<file path="config.mk">
export PLATFORM = asap7
export DESIGN_NAME = variable_node_unit_flat
export DESIGN_NICKNAME = d
export VERILOG_FILES = /design/src/rtl/variable_node_unit_if.sv /design/src/rtl/variable_node_unit.sv /design/src/flat_wrapper.sv
export SDC_FILE = /design/constraint.sdc
export NUM_CORES = 1
export LEC_CHECK = 0
export BUFFER_PORTS_ARGS = -buffer_cell BUFx3_ASAP7_75t_R
export CAP_MARGIN = 20
export CORE_ASPECT_RATIO = 0.5
export CORE_MARGIN = 1.5
export CORE_UTILIZATION = 61
export CORNER = TC
export DETAILED_ROUTE_END_ITERATION = 10
export HOLD_SLACK_MARGIN = 2.0
export PLACE_DENSITY = 0.88
export SLEW_MARGIN = 40
export SYNTH_ARGS = -nofsm -noshare
export SYNTH_HDL_FRONTEND = slang
export SYNTH_SLANG_ARGS = --single-unit
</file>
<file path="constraint.sdc">
# times in ps, capacitances in fF
create_clock -name clk -period 1710 [get_ports clk]
set_input_delay 85.5 -clock clk [delete_from_list [all_inputs] [get_ports clk]]
set_output_delay 85.5 -clock clk [all_outputs]
set_load 5 [all_outputs]
</file>
<file path="src/rtl/variable_node_unit_if.sv">
// Edge bus between a variable-node unit and its check nodes, plus the
// channel-load and stop controls that drive each frame.
interface variable_node_unit_if #(
  parameter int weight = 3,
  parameter int length = 15
);
  logic [length-1:0]        channel_value_input;
  logic                     channel_load;
  logic                     decision_success;
  logic [weight*length-1:0] check_value_input;
  logic [weight-1:0]        check_enable_input;
  logic [weight*length-1:0] variable_value_output;
  logic [weight-1:0]        variable_enable_output;
  logic                     decision_bit;
  logic                     decision_valid;

  modport master (
    output channel_value_input, channel_load, decision_success,
           check_value_input, check_enable_input,
    input  variable_value_output, variable_enable_output,
           decision_bit, decision_valid
  );

  modport slave (
    input  channel_value_input, channel_load, decision_success,
           check_value_input, check_enable_input,
    output variable_value_output, variable_enable_output,
           decision_bit, decision_valid
  );
endinterface

</file>
<file path="src/rtl/variable_node_unit.sv">
// Min-sum LDPC variable node: sums the channel LLR with all check messages and
// returns one symmetrically saturated extrinsic message per edge, serially.
module variable_node_unit #(
  parameter int weight = 3,
  parameter int length = 15
) (
  input  logic                 clk,
  input  logic                 rst,
  variable_node_unit_if.slave  bus
);
  localparam int ACC_W = length + $clog2(weight + 1) + 1;
  localparam int JW    = (weight > 1) ? $clog2(weight) : 1;
  localparam logic [JW-1:0] J_LAST = JW'(weight - 1);
  localparam logic signed [ACC_W-1:0] SAT_HI = ACC_W'((2 ** (length - 1)) - 1);
  localparam logic signed [ACC_W-1:0] SAT_LO = -SAT_HI;

  typedef enum logic [2:0] {IDLE, LOAD, WAIT_CHECK, SUM, UPDATE} state_t;

  state_t                   state, state_nxt;
  logic signed [length-1:0] chan;
  logic signed [length-1:0] chk [weight];
  logic signed [ACC_W-1:0]  acc;
  logic [JW-1:0]            j;
  logic                     armed;
  logic signed [length-1:0] v_msg [weight];
  logic [weight-1:0]        v_en;
  logic                     dec_bit;
  logic                     dec_vld;
  logic                     all_en;
  logic                     trigger;

  function automatic logic signed [ACC_W-1:0] sext(input logic signed [length-1:0] x);
    return {{(ACC_W - length){x[length-1]}}, x};
  endfunction

  // Symmetric clamp: the most-negative code is never produced.
  function automatic logic signed [length-1:0] sat(input logic signed [ACC_W-1:0] x);
    if (x > SAT_HI) return SAT_HI[length-1:0];
    if (x < SAT_LO) return SAT_LO[length-1:0];
    return x[length-1:0];
  endfunction

  assign all_en  = &bus.check_enable_input;
  assign trigger = (state == WAIT_CHECK) && !bus.channel_load &&
                   !bus.decision_success && armed && all_en;

  always_ff @(posedge clk or negedge rst) begin
    if (!rst) state <= IDLE;
    else      state <= state_nxt;
  end

  always_comb begin
    state_nxt = state;
    if (bus.channel_load) begin
      state_nxt = LOAD;
    end else begin
      case (state)
        IDLE:       state_nxt = IDLE;
        LOAD:       state_nxt = WAIT_CHECK;
        WAIT_CHECK: begin
          if (bus.decision_success) state_nxt = IDLE;
          else if (trigger)         state_nxt = SUM;
        end
        SUM:        if (j == J_LAST) state_nxt = UPDATE;
        UPDATE:     if (j == J_LAST) state_nxt = WAIT_CHECK;
        default:    state_nxt = IDLE;
      endcase
    end
  end

  // Message storage carries no reset; it is always written before use.
  always_ff @(posedge clk) begin
    if (bus.channel_load) chan <= bus.channel_value_input;
    if (trigger) begin
      for (int k = 0; k < weight; k++)
        chk[k] <= bus.check_value_input[k*length +: length];
    end
  end

  always_ff @(posedge clk or negedge rst) begin
    if (!rst) begin
      acc     <= '0;
      j       <= '0;
      armed   <= 1'b0;
      v_en    <= '0;
      dec_bit <= 1'b0;
      dec_vld <= 1'b0;
      for (int k = 0; k < weight; k++) v_msg[k] <= '0;
    end else begin
      dec_vld <= 1'b0;
      if (bus.channel_load) begin
        j <= '0;
      end else begin
        case (state)
          LOAD: begin
            for (int k = 0; k < weight; k++) v_msg[k] <= sat(sext(chan));
            v_en  <= '1;
            armed <= 1'b0;
            j     <= '0;
          end
          WAIT_CHECK: begin
            // A low enable bit re-arms, so a held all-ones bus cannot retrigger.
            if (!all_en) armed <= 1'b1;
            if (trigger) begin
              acc  <= sext(chan);
              j    <= '0;
              v_en <= '0;
            end
          end
          SUM: begin
            acc <= acc + sext(chk[j]);
            j   <= (j == J_LAST) ? '0 : j + JW'(1);
          end
          UPDATE: begin
            v_msg[j] <= sat(acc - sext(chk[j]));
            v_en[j]  <= 1'b1;
            if (j == '0) begin
              dec_bit <= acc[ACC_W-1];
              dec_vld <= 1'b1;
            end
            if (j == J_LAST) begin
              j     <= '0;
              armed <= 1'b0;
            end else begin
              j <= j + JW'(1);
            end
          end
          default: ;
        endcase
      end
    end
  end

  for (genvar g = 0; g < weight; g++) begin : g_pack
    assign bus.variable_value_output[g*length +: length] = v_msg[g];
  end
  assign bus.variable_enable_output = v_en;
  assign bus.decision_bit           = dec_bit;
  assign bus.decision_valid         = dec_vld;
endmodule
</file>
<file path="src/flat_wrapper.sv">
// flat-port wrapper written by rule: the top's interface ports become plain ports
module variable_node_unit_flat 
#(
  parameter int weight = 3,
  parameter int length = 15
)
  (clk, rst, bus_channel_value_input, bus_channel_load, bus_decision_success, bus_check_value_input, bus_check_enable_input, bus_variable_value_output, bus_variable_enable_output, bus_decision_bit, bus_decision_valid);
  variable_node_unit_if #(.weight(weight), .length(length)) bus_i ();
  input  logic clk;
  input  logic rst;
  input wire logic [$bits(bus_i.channel_value_input)-1:0] bus_channel_value_input;
  input wire logic [$bits(bus_i.channel_load)-1:0] bus_channel_load;
  input wire logic [$bits(bus_i.decision_success)-1:0] bus_decision_success;
  input wire logic [$bits(bus_i.check_value_input)-1:0] bus_check_value_input;
  input wire logic [$bits(bus_i.check_enable_input)-1:0] bus_check_enable_input;
  output wire logic [$bits(bus_i.variable_value_output)-1:0] bus_variable_value_output;
  output wire logic [$bits(bus_i.variable_enable_output)-1:0] bus_variable_enable_output;
  output wire logic [$bits(bus_i.decision_bit)-1:0] bus_decision_bit;
  output wire logic [$bits(bus_i.decision_valid)-1:0] bus_decision_valid;
  assign bus_i.channel_value_input = bus_channel_value_input;
  assign bus_i.channel_load = bus_channel_load;
  assign bus_i.decision_success = bus_decision_success;
  assign bus_i.check_value_input = bus_check_value_input;
  assign bus_i.check_enable_input = bus_check_enable_input;
  assign bus_variable_value_output = bus_i.variable_value_output;
  assign bus_variable_enable_output = bus_i.variable_enable_output;
  assign bus_decision_bit = bus_i.decision_bit;
  assign bus_decision_valid = bus_i.decision_valid;
  variable_node_unit #(.weight(weight), .length(length)) u_core (.clk(clk), .rst(rst), .bus(bus_i));
endmodule
</file>
After elaboration in Yosys (flattened, before gate mapping)
Memory sizes are Yosys's and may differ from the RTL's.
Cells that the tools add are included.
{ "op_classes": {"n_reduce_logical": 22, "n_mux": 52, "magnitude_cmp": 8, "eq_ne": 12, "n_bitwise": 3, "addsub": 3} }
{ "op_table": {"columns": ["cell", "count"], "rows": [
  ["15-bit two-way mux", 11],
  ["45-bit one-hot mux with 2 select lines", 1],
  ["45-bit bitwise mux", 1],
  ["18-bit one-hot mux with 2 select lines", 1],
  ["15-bit demux with 2-bit select", 1],
  ["1-bit two-way mux", 22],
  ["18-bit by 15-bit adder with 18-bit output", 1],
  ["18-bit by 15-bit greater-than comparator with 1-bit output, second input constant", 1],
  ["18-bit by 15-bit less-than comparator with 1-bit output, second input constant", 1],
  ["18-bit two-way mux", 1],
  ["3-bit two-way mux", 6],
  ["18-bit by 15-bit subtractor with 18-bit output", 1],
  ["15-bit greater-than comparator, second input constant", 1],
  ["15-bit less-than comparator, second input constant", 1],
  ["3-bit AND reduction", 5],
  ["3-bit one-hot mux with 4 select lines", 1],
  ["3-bit by 2-bit != test with 1-bit output, second input constant", 3],
  ["3-bit one-hot mux with 3 select lines", 1],
  ["3-bit by 2-bit == test with 1-bit output, second input constant", 2],
  ["1-bit logical AND", 6],
  ["2-bit two-way mux", 3],
  ["2-bit one-hot mux with 3 select lines", 1],
  ["2-bit by 1-bit != test with 1-bit output, second input constant", 2],
  ["4-bit by 3-bit != test with 1-bit output, second input constant", 1],
  ["22 further kinds", 25]
]} }
{ "totals": {"mem_count": 1, "mem_bits_rw": 45, "reg_bits": 89, "wordCells": 112} }
{ "memory_table": {"columns": ["memory", "depth", "width", "read_ports", "rd_ports_with_merged_regs", "wr", "line", "rtl"], "rows": [
  ["u_core.chk", 3, 15, 1, 0, 3, "variable_node_unit.sv:21", "logic signed [length-1:0] chk [weight];"]
]} }

Logic depth before layout (Yosys ltp)
Gate-level depths: netlist (run 1).
An unclocked memory read counts as a cell.
{ "depth": {"ltp_word": 15, "ltp_mapped": 20, "depth_no_buf": 17} }

Worst setup path before layout (run 1)
Ideal clock, no wire load.
{ "synth_path": {"path_kind": "register -> register", "start": "reg u_core.j[0]", "end": "reg u_core.v_msg, in the netlist u_core.bus.variable_value_output[15]", "arrival_ps": 602.9, "setup_slack_ps": 1085.2, "stages_incl_launch_ff": 21, "path_buffers": 3, "setup_ps": 21.9, "synth_period_minus_slack_ps": 624.8, "cell_sequence": "DFFASRHQNx1 > BUFx6f > BUFx6f > AND2x2 > AO211x2 > AND2x2 > INVx1 > FAx1 > INVx1 > AND4x1 > AOI211x1 > AO32x1 > AO221x1 > AO21x1 > XOR2x2 > OR4x1 > OR5x1 > AO31x2 > BUFx6f > NAND2x1 > AO221x1"} }
{ "synth_between": {"elab_chain_cells": 13, "word_cells_on_any_way": 24, "classes_between": "1 x add/sub; 4 x order compare; 16 x mux; 1 x bitwise; 1 x reduce/logical; 1 x memory"} }
{ "synth_lines": {"columns": ["item", "line", "rtl"], "rows": [
  ["from (decl)", "variable_node_unit.sv:23", "logic [JW-1:0] j;"],
  ["from (signal assigned)", "variable_node_unit.sv:112", "j <= (j == J_LAST) ? '0 : j + JW'(1);"],
  ["from (signal assigned)", "variable_node_unit.sv:125", "j <= j + JW'(1);"],
  ["memory read 3 x 15 bit", null, null],
  ["18-bit by 15-bit subtractor with 18-bit output", "variable_node_unit.sv:115", "v_msg[j] <= sat(acc - sext(chk[j]));"],
  ["18-bit by 15-bit less-than comparator with 1-bit output", "variable_node_unit.sv:39", "if (x < SAT_LO) return SAT_LO[length-1:0];"],
  ["1-bit two-way mux (2 in series)", "variable_node_unit.sv:39", null],
  ["1-bit two-way mux", "variable_node_unit.sv:94", "case (state)"],
  ["1-bit two-way mux", "variable_node_unit.sv:91", "if (bus.channel_load) begin"],
  ["15-bit two-way mux", "variable_node_unit.sv:40", "return x[length-1:0];"],
  ["15-bit two-way mux", "variable_node_unit.sv:39", null],
  ["15-bit two-way mux", "variable_node_unit.sv:94", null],
  ["15-bit two-way mux", "variable_node_unit.sv:91", null],
  ["45-bit bitwise mux *", "variable_node_unit.sv:115", null],
  ["45-bit one-hot mux with 2 select lines *", "variable_node_unit.sv:94", null],
  ["to (signal, indexed assignment)", "variable_node_unit.sv:115", null],
  ["to (decl)", "variable_node_unit.sv:25", "logic signed [length-1:0] v_msg [weight];"]
]} }
Mark *: on every way between the ends. The rest lies on a longest branch, timed or not. The select of a mux whose other input is x is not followed.
A chain may end at the register's enable or synchronous reset.

Worst setup path in the final report (run 1)
{ "layout_path": {"start": "reg u_core.j[0]", "end": "reg u_core.v_msg, in the netlist u_core.bus.variable_value_output[23]"} }
The elaborated chain is that of the path after synthesis.

==> results of run 1 <==
-- cells in the mapped netlist (25+ instances only) --
library cell  count  area share, %
INVx1           105            3.3
AO21x1           95            6.0
DFFASRHQNx1      74             20
AND2x2           70            4.4
NAND2x1          62            3.9
DFFHQNx1         60             13
OA21x2           60            4.4
NOR2x1           58            3.7
BUFx2            54            2.9
OA211x2          36            3.1
XNOR2x2          30            3.5
OR2x2            29            1.8
OR3x1            26            1.7
OAI21x1          25            2.1
-- worst max-delay path: cells and delay by family, from the launching register on --
kind,cells,cell delay [ps]
AO/OA/AOI/OAI,7,244
AND/OR/NAND/NOR,5,215
buffers and inverters,4,195
flip-flops,1,55
XOR/XNOR,1,31
adder cells (fa/ha/maj),1,21
-- logic make-up after synthesis --
group / Yosys count / share of synthesized area [%]
AOI/OAI and AO/OA: 368 / 33.7
xor gates and xnor gates: 40 / 4.67
adders and majority gates: 14 / 1.44
other: 1 / 0.0318
buffers and inverters: 170 / 7.29
and+or+nand+nor: 302 / 19.8
DFF: 134 / 33.1
-- where the power goes --
group          total (mW)  internal [mW]  switching, mW  leakage [nW]
clock network       0.102         0.0623         0.0398          8.18
logic               0.442          0.202          0.240          92.4
registers           0.172          0.141         0.0305          26.3
-- metal layers --
metal  global-route usage, %  up-vias
M1                         -     3882
M2                      28.8     5630
M3                      21.8     1063
M4                      4.78      137
M5                      2.88        6
M6                         0        0
M7                         0        -
-- area by class of cell --
| type | instances | area share (%) |
|---|---|---|
| Tap cell | 76 | 1.42 |
| Multi-Input combinational cell | 724 | 52.5 |
| Sequential cell | 134 | 29.2 |
| Clock buffer | 26 | 3.24 |
| Tie cell | 74 | 2.07 |
| Timing Repair Buffer | 131 | 8.04 |
| Clock inverter | 6 | 0.514 |
| Inverter | 107 | 3.03 |
-- flip-flops by register name, summed over array words and instances (netlist names) --
signal,count
u_core.bus.decision_valid,1
u_core.j,2
u_core.state,3
u_core.bus.variable_value_output,45
u_core.chan,15
u_core.armed,1
u_core.chk,45
u_core.bus.variable_enable_output,3
u_core.bus.decision_bit,1
u_core.acc,18
-- per-stage QoR --
step           hold slack (ps)  setup WS [ps]
6_report                  17.9            903
5_1_grt                   12.1            886
4_1_cts                   16.3            928
3_5_place_dp              57.9            935
3_3_place_gp              57.4            944
2_1_floorplan             55.1           1085
-- final timing paths --
| kind | slack (ps) | start | end |
|---|---|---|---|
| setup / recovery | 903 | u_core.j[0]$_DFFE_PN0P_ | u_core.bus.variable_value_output[23]$_DFFE_PN0P_ |
| hold / removal | 18 | bus_channel_value_input[13] | u_core.chan[13]$_DFFE_PP_ |
| setup reg to reg | 903 | u_core.j[0]$_DFFE_PN0P_ | u_core.bus.variable_value_output[23]$_DFFE_PN0P_ |
| hold reg to reg | 57 | u_core.bus.variable_enable_output[2]$_DFFE_PN0P_ | u_core.bus.variable_enable_output[2]$_DFFE_PN0P_ |
| max in group asynchronous | 1595 | rst | u_core.acc[11]$_DFFE_PN0P_ |
| min in group asynchronous | 19 | rst | u_core.bus.variable_value_output[34]$_DFFE_PN0P_ |
-- layout by cell type, fill, tap and decap left out, types with 16 or more instances in the layout --
cell type / n
AND2x2: 70
AND3x1: 21
AND4x1: 16
AO211x2: 18
AO21x1: 95
AO221x1: 21
AOI21x1: 24
BUFx10: 20
BUFx3: 118
DFFASRHQNx1: 74
DFFHQNx1: 60
INVx1: 105
NAND2x1: 62
NOR2x1: 58
OA211x2: 36
OA21x2: 60
OAI21x1: 25
OR2x2: 29
OR3x1: 26
TIEHIx1: 74
XNOR2x2: 30
-- repair_timing --
item,CTS,global route
endpoints found under the hold margin,0,15
endpoints found under the setup margin,0,0
hold buffers,0,1
==> results.tsv, run 1 <==
stage	metric	value	unit
status	status	finished, final reports clean	
clock_tree	clockBufferDepth	2	
grt	grt_pass1_wl	5030	µm
detailed_routing	post_drt_wl_per_cell	2.54	µm
synth	netlist_area	138	µm²
detailed_routing	wl_m2	1140	µm
placement	place_area	150	µm²
setup_path	end_kind	flip-flop	
detailed_routing	via_per_inst	8.39	
floorplan	start_util	63.2	%
synth	yosysWarnings	2	
floorplan	die_h	13.6	µm
sta	drv_slew	0	
setup_path	path_cells	BUFx3 > INVx3 > OR3x1 > AND2x2 > INVx1 > FAx1 > INVx1 > AND4x1 > AOI211x1 > AO32x1 > AO221x1 > AO21x1 > XOR2x2 > OR4x1 > OR5x1 > AO31x2 > OA211x2 > OA22x2	
sta	finalSetupTns	0	ps
placement	post-place-cells	1243	
setup_path	cp-start-kind	flip-flop	
placement	routabilityCongestion	0.607	
sta	relSlewSlack	51.0	%
detailed_routing	wl_m4	559	µm
setup_path	crit_top_cell	INVx1	
worst_hold_path	hold_class	primary input to flip-flop	
clock_tree	ctsResizeCount	0	
setup_path	crit_required	1787	ps
sta	finalHoldViolCount	0	
clock_tree	clkTransAtPathRegs	16	ps
grt	first_global_vias	9530	
clock_tree	cts-root-buf	BUFx4	
sta	rsz0062_at_grt	no	
synth	ys.flop_type	DFFASRHQNx1	
setup_path	slowest_delay	85	ps
cells_and_area	instances_no_fill	1278	
sta	finalSetupViolations	0	
clock_tree	insertion_delay	86	ps
clock_tree	numCtsBuffers	17	
floorplan	ios	117	
synth	yosysUniqueCellTypes	49	
sta	post-route-min-period	807	ps
grt	grt_max_degree	75	
power	p_leak	127	nW
worst_hold_path	min_path_cells	2	
clock_tree	clock-sinks	134	
floorplan	die_area	330	µm²
detailed_routing	drc	0	
grt	grt_remaining_overflow	0	
setup_path	reg2reg_depth	18	
detailed_routing	dr_wl_m3	1440	µm
detailed_routing	top_layer	M6	
cells_and_area	post-route-cell-area	156	µm²
power	power_density	4580	nW/µm²
sta	finClkSkew	5.32	ps
detailed_routing	wl	3250	µm
detailed_routing	firstDrtPassIters	4	
synth	syn-instance-count	1029	
clock_tree	cts_setup_buffers	0	
sta	fmax	1240	MHz
detailed_routing	drt_iter0_drc	320	
clock_tree	cts_tree	built	
placement	numPortBuffers	116	
synth	ys_ff_latch	134	
cells_and_area	diodes	0	
cells_and_area	fin_util	71.7	%
job	maxCapViolCount	0	
cells_and_area	final_nets	1258	
cells_and_area	seq_area	45.5	µm²
cells_and_area	multi_input_area	82.0	µm²
cells_and_area	nFillCells	1060	
sta	tightestPinTransition	157	ps
floorplan	num_rows	38	
sta	finalCritPeriodShare	47.2	%
synth	syn-mean-instance-area	0.134	µm²
cells_and_area	drive_gt1_share	38.7	%
detailed_routing	vias	10700	
detailed_routing	antenna_left	0	
setup_path	crit_path_max_fanout	52	
setup_path	path_class	flip-flop to flip-flop	
floorplan	coreArea	218	µm²
synth	postSynth.asyncResetShare	55.2	%
clock_tree	htreeDepth	4	
setup_path	slowest_stage	INVx3	
placement	place_hpwl	2490	µm
cells_and_area	syn2layout_area_growth	13.5	%
setup_path	cp.arrival	884	ps
floorplan	die_width	24.2	µm
synth	synth-seq-area-share	33.1	%
grt	grtUsageTotal	11.9	%
power	ir_drop	2.22	mV
power	total_power	716	µW
Note: power is estimated with default switching activity, not from simulation.
==> run 2: changes to the inputs <==
--- a/config.mk
+++ b/config.mk
@@ -5,15 +5,16 @@
 export SDC_FILE = /design/constraint.sdc
 export NUM_CORES = 1
 export LEC_CHECK = 0
+export ABC_AREA = 1
 export BUFFER_PORTS_ARGS = -buffer_cell BUFx3_ASAP7_75t_R
 export CAP_MARGIN = 20
 export CORE_ASPECT_RATIO = 0.5
 export CORE_MARGIN = 1.5
-export CORE_UTILIZATION = 61
+export CORE_UTILIZATION = 54
 export CORNER = TC
 export DETAILED_ROUTE_END_ITERATION = 10
 export HOLD_SLACK_MARGIN = 2.0
-export PLACE_DENSITY = 0.88
+export PLACE_DENSITY = 0.83
 export SLEW_MARGIN = 40
 export SYNTH_ARGS = -nofsm -noshare
 export SYNTH_HDL_FRONTEND = slang
==> constraint.sdc (replaced) <==
# times in ps, capacitances in fF
create_clock -name clk -period 740 [get_ports clk]
set_input_delay 37 -clock clk [delete_from_list [all_inputs] [get_ports clk]]
set_output_delay 37 -clock clk [all_outputs]
set_load 5 [all_outputs]
==> run 2 against run 1 <==
  * Clock power rose to 3.0 times the previous value
  * Via count down 0.86%
  * Combinational power rose to 3.0 times the previous value
  * Cell count increased by 17%
  * Synthesized area shrank 0.55%
  * Routed wire length decreased by 5.0%
  * Worst hold slack worse by 7.8 ps
  * Register-to-register slack got worse by 820 ps
==> results.tsv, run 2 <==
stage	metric	value	unit	change
clock_tree	clkTransAtPathRegs	12	ps	-4 ps
synth	synth-seq-area-share	33.3	%	+0.18 points
synth	yosys-top-cells-count	169 x INVx1, 107 x NAND2x1, 106 x OA21x2, 106 x OAI21x1, 102 x AOI21x1		
synth	synth_most_common_cell	INVx1		
grt	grt_remaining_overflow	0		unchanged
sta	finalCritPeriodShare	88.8	%	+42 points
grt	grtUsageTotal	10.4	%	-1.5 points
synth	ys_ff_latch	134		unchanged
placement	routabilityCongestion	0.596		-1.9%
synth	netlist_area	137	µm²	-0.55%
sta	fmax	1520	MHz	+23%
detailed_routing	post_drt_wl_per_cell	2.06	µm	-19%
synth	ys.flop_type	DFFASRHQNx1		
synth	synth_area_leaders	DFFASRHQNx1 20%, DFFHQNx1 13%, OAI21x1 9.0%		
detailed_routing	drc	0		unchanged
sta	tightestPinTransition	171	ps	+13.9 ps
clock_tree	cts_tree	built		
clock_tree	insertion_delay	79	ps	-7 ps
synth	yosysUniqueCellTypes	35		-29%
cells_and_area	final_nets	1470		+17%
power	ir_drop	6.73	mV	+200%
floorplan	coreArea	249	µm²	+14%
cells_and_area	diodes	0		unchanged
status	status	finished, final reports clean		
sta	finalSetupTns	0	ps	unchanged
sta	finalHoldViolCount	0		unchanged
clock_tree	htreeDepth	4		unchanged
detailed_routing	via_per_inst	7.10		-15%
clock_tree	clockBufferDepth	2		unchanged
sta	fin_worst_hold_slack	10.0	ps	-7.85 ps
placement	numPortBuffers	116		unchanged
placement	place_hpwl	2300	µm	-7.7%
synth	postSynth.asyncResetShare	55.2	%	unchanged
sta	relSlewSlack	46.7	%	-4.4 points
sta	finClkSkew	6.45	ps	+1.13 ps
floorplan	num_rows	41		+7.9%
sta	post-route-min-period	657	ps	-150 ps
clock_tree	numCtsBuffers	17		unchanged
setup_path	cp.arrival	713	ps	-171 ps
synth	synth_area_leader_cell	DFFASRHQNx1		
cells_and_area	drive_gt1_share	34.9	%	-3.7 points
clock_tree	clock-sinks	134		unchanged
grt	first_global_vias	9834		+3.2%
synth	syn-mean-instance-area	0.124	µm²	-7.6%
sta	finalSetupViolations	0		unchanged
setup_path	crit_path_max_fanout	14		-73%
detailed_routing	antenna_left	0		unchanged
detailed_routing	wl	3090	µm	-5.0%
floorplan	die_h	14.3	µm	+4.7%
synth	post-synth-top-area-fraction	20.5	%	+0.11 points
clock_tree	cts-root-buf	BUFx8		
detailed_routing	vias	10600		-0.86%
detailed_routing	drt_iter0_drc	218		-32%
synth	yosysWarnings	2		unchanged
cells_and_area	final_cell_mix	169 x INVx1, 123 x BUFx2, 120 x BUFx3, 107 x NAND2x1		
setup_path	crit_required	796	ps	-991 ps
synth	syn-instance-count	1108		+7.7%
clock_tree	cts_setup_buffers	0		unchanged
setup_path	end_kind	flip-flop		
floorplan	start_util	55.0	%	-8.2 points
setup_path	worst-r2r-setup-slack	83	ps	-820 ps
floorplan	die_area	364	µm²	+10%
cells_and_area	nFillCells	1228		+16%
sta	drv_slew	0		unchanged
power	p_leak	138	nW	+9.1%
worst_hold_path	hold_class	primary input to flip-flop		
floorplan	die_width	25.5	µm	+5.3%
grt	grt_max_degree	92		+23%
grt	grt_pass1_wl	4970	µm	-1.3%
floorplan	ios	117		unchanged
job	maxCapViolCount	0		unchanged
cells_and_area	final_common_cell	INVx1		
setup_path	path_class	flip-flop to flip-flop		
cells_and_area	syn2layout_area_growth	21.7	%	
sta	rsz0062_at_grt	no		
setup_path	cp-start-kind	flip-flop		
power	power_density	12200	nW/µm²	+170%
detailed_routing	firstDrtPassIters	4		unchanged
[run 2: cell count changes in the layout (fill, tap and decap cells not counted), sizes merged, moves of 42 or more]
cell   before  now
AOI21      24  102
OAI21      25  106
NAND2      62  112
BUF       157  274
INV       112  178
NOR2       58  100
OA21       60  106
[run 2: cell type report]
cell class / instances / area [µm²] / area share, %
flip-flops and latches: 134 / 45.5 / 27.3
clock buffers: 25 / 7.06 / 4.24
repair buffers: 249 / 20.9 / 12.6
well taps: 82 / 2.39 / 1.44
inverters: 171 / 7.57 / 4.54
multi-input cells: 754 / 79.3 / 47.6
clock inverters: 7 / 0.598 / 0.359
tie cells: 74 / 3.24 / 1.94
[run 2: worst paths after layout]
path,startpoint,end,cells past startpoint
max,u_core.j[1]$_DFFE_PN0P_,u_core.bus.variable_value_output[15]$_DFFE_PN0P_,17
min,bus_check_enable_input[0],u_core.armed$_DFFE_PN0P_,4
max reg2reg,u_core.j[1]$_DFFE_PN0P_,u_core.bus.variable_value_output[15]$_DFFE_PN0P_,17
min reg2reg,u_core.acc[13]$_DFFE_PN0P_,u_core.acc[13]$_DFFE_PN0P_,1
max in group asynchronous,rst,u_core.bus.variable_value_output[42]$_DFFE_PN0P_,6
min in group asynchronous,rst,u_core.bus.variable_value_output[2]$_DFFE_PN0P_,4
[run 2: cell families (layout without fill, tap and decap cells)]
group                    Yosys count  after routing  synth area share [%]
AND/OR/NAND/NOR                  319            319                  22.0
adder cells (fa/ha/maj)            5              5                 0.586
other                              1             74                0.0320
buffers and inverters            219            452                  8.76
XOR/XNOR                          32             32                  3.75
flip-flops                       134            134                  33.3
AO/OA/AOI/OAI                    398            398                  31.6
[run 2: worst max-delay path, cell delays in order (launching register included)]
cell	delay (ps)
DFFASRHQNx1	111
INVx4	34
NAND2x2	61
NOR2x2	30
INVx1	30
NAND3x1	24
NAND2x1	33
NAND2x1	25
AOI21x1	27
OAI21x1	19
XOR2x2	43
NAND2x1	14
NOR3x1	14
NAND2x1	11
OAI21x1	70
AND2x2	49
OAI21x1	13
AOI21x1	15
[run 2: repair_timing]
item,in CTS,in global routing
hold endpoints to repair,113,20
hold buffers,121,2
gates resized for setup,0,0
[run 2: power breakdown]
| part | total, mW | internal [mW] | switching [mW] |
|---|---|---|---|
| clock network | 0.309 | 0.205 | 0.104 |
| logic | 1.32 | 0.496 | 0.827 |
| registers | 0.395 | 0.329 | 0.0665 |
| total | 2.03 | 1.03 | 0.997 |
[run 2: per-stage QoR]
step	cell area (µm²)	cells	worst slack [ps]	power (mW)	utilization, %
floorplan	140	1181	195	1.55	-
global placement	149	1338	100	1.68	59.9
detailed placement	149	1338	93.3	1.70	59.9
CTS	165	1491	92.5	2.02	66.5
global route	167	1496	65.4	2.10	67.0
finish	167	1496	83.1	2.03	67.0
[run 2: per-layer routing]
| layer | global-route usage (%) | routed length (µm) |
|---|---|---|
| M5 | 2.20 | 81 |
| M2 | 25.4 | 1180 |
| M7 | 0 | 0 |
| M3 | 19.8 | 1470 |
| M6 | 0 | 0 |
| M4 | 3.42 | 362 |
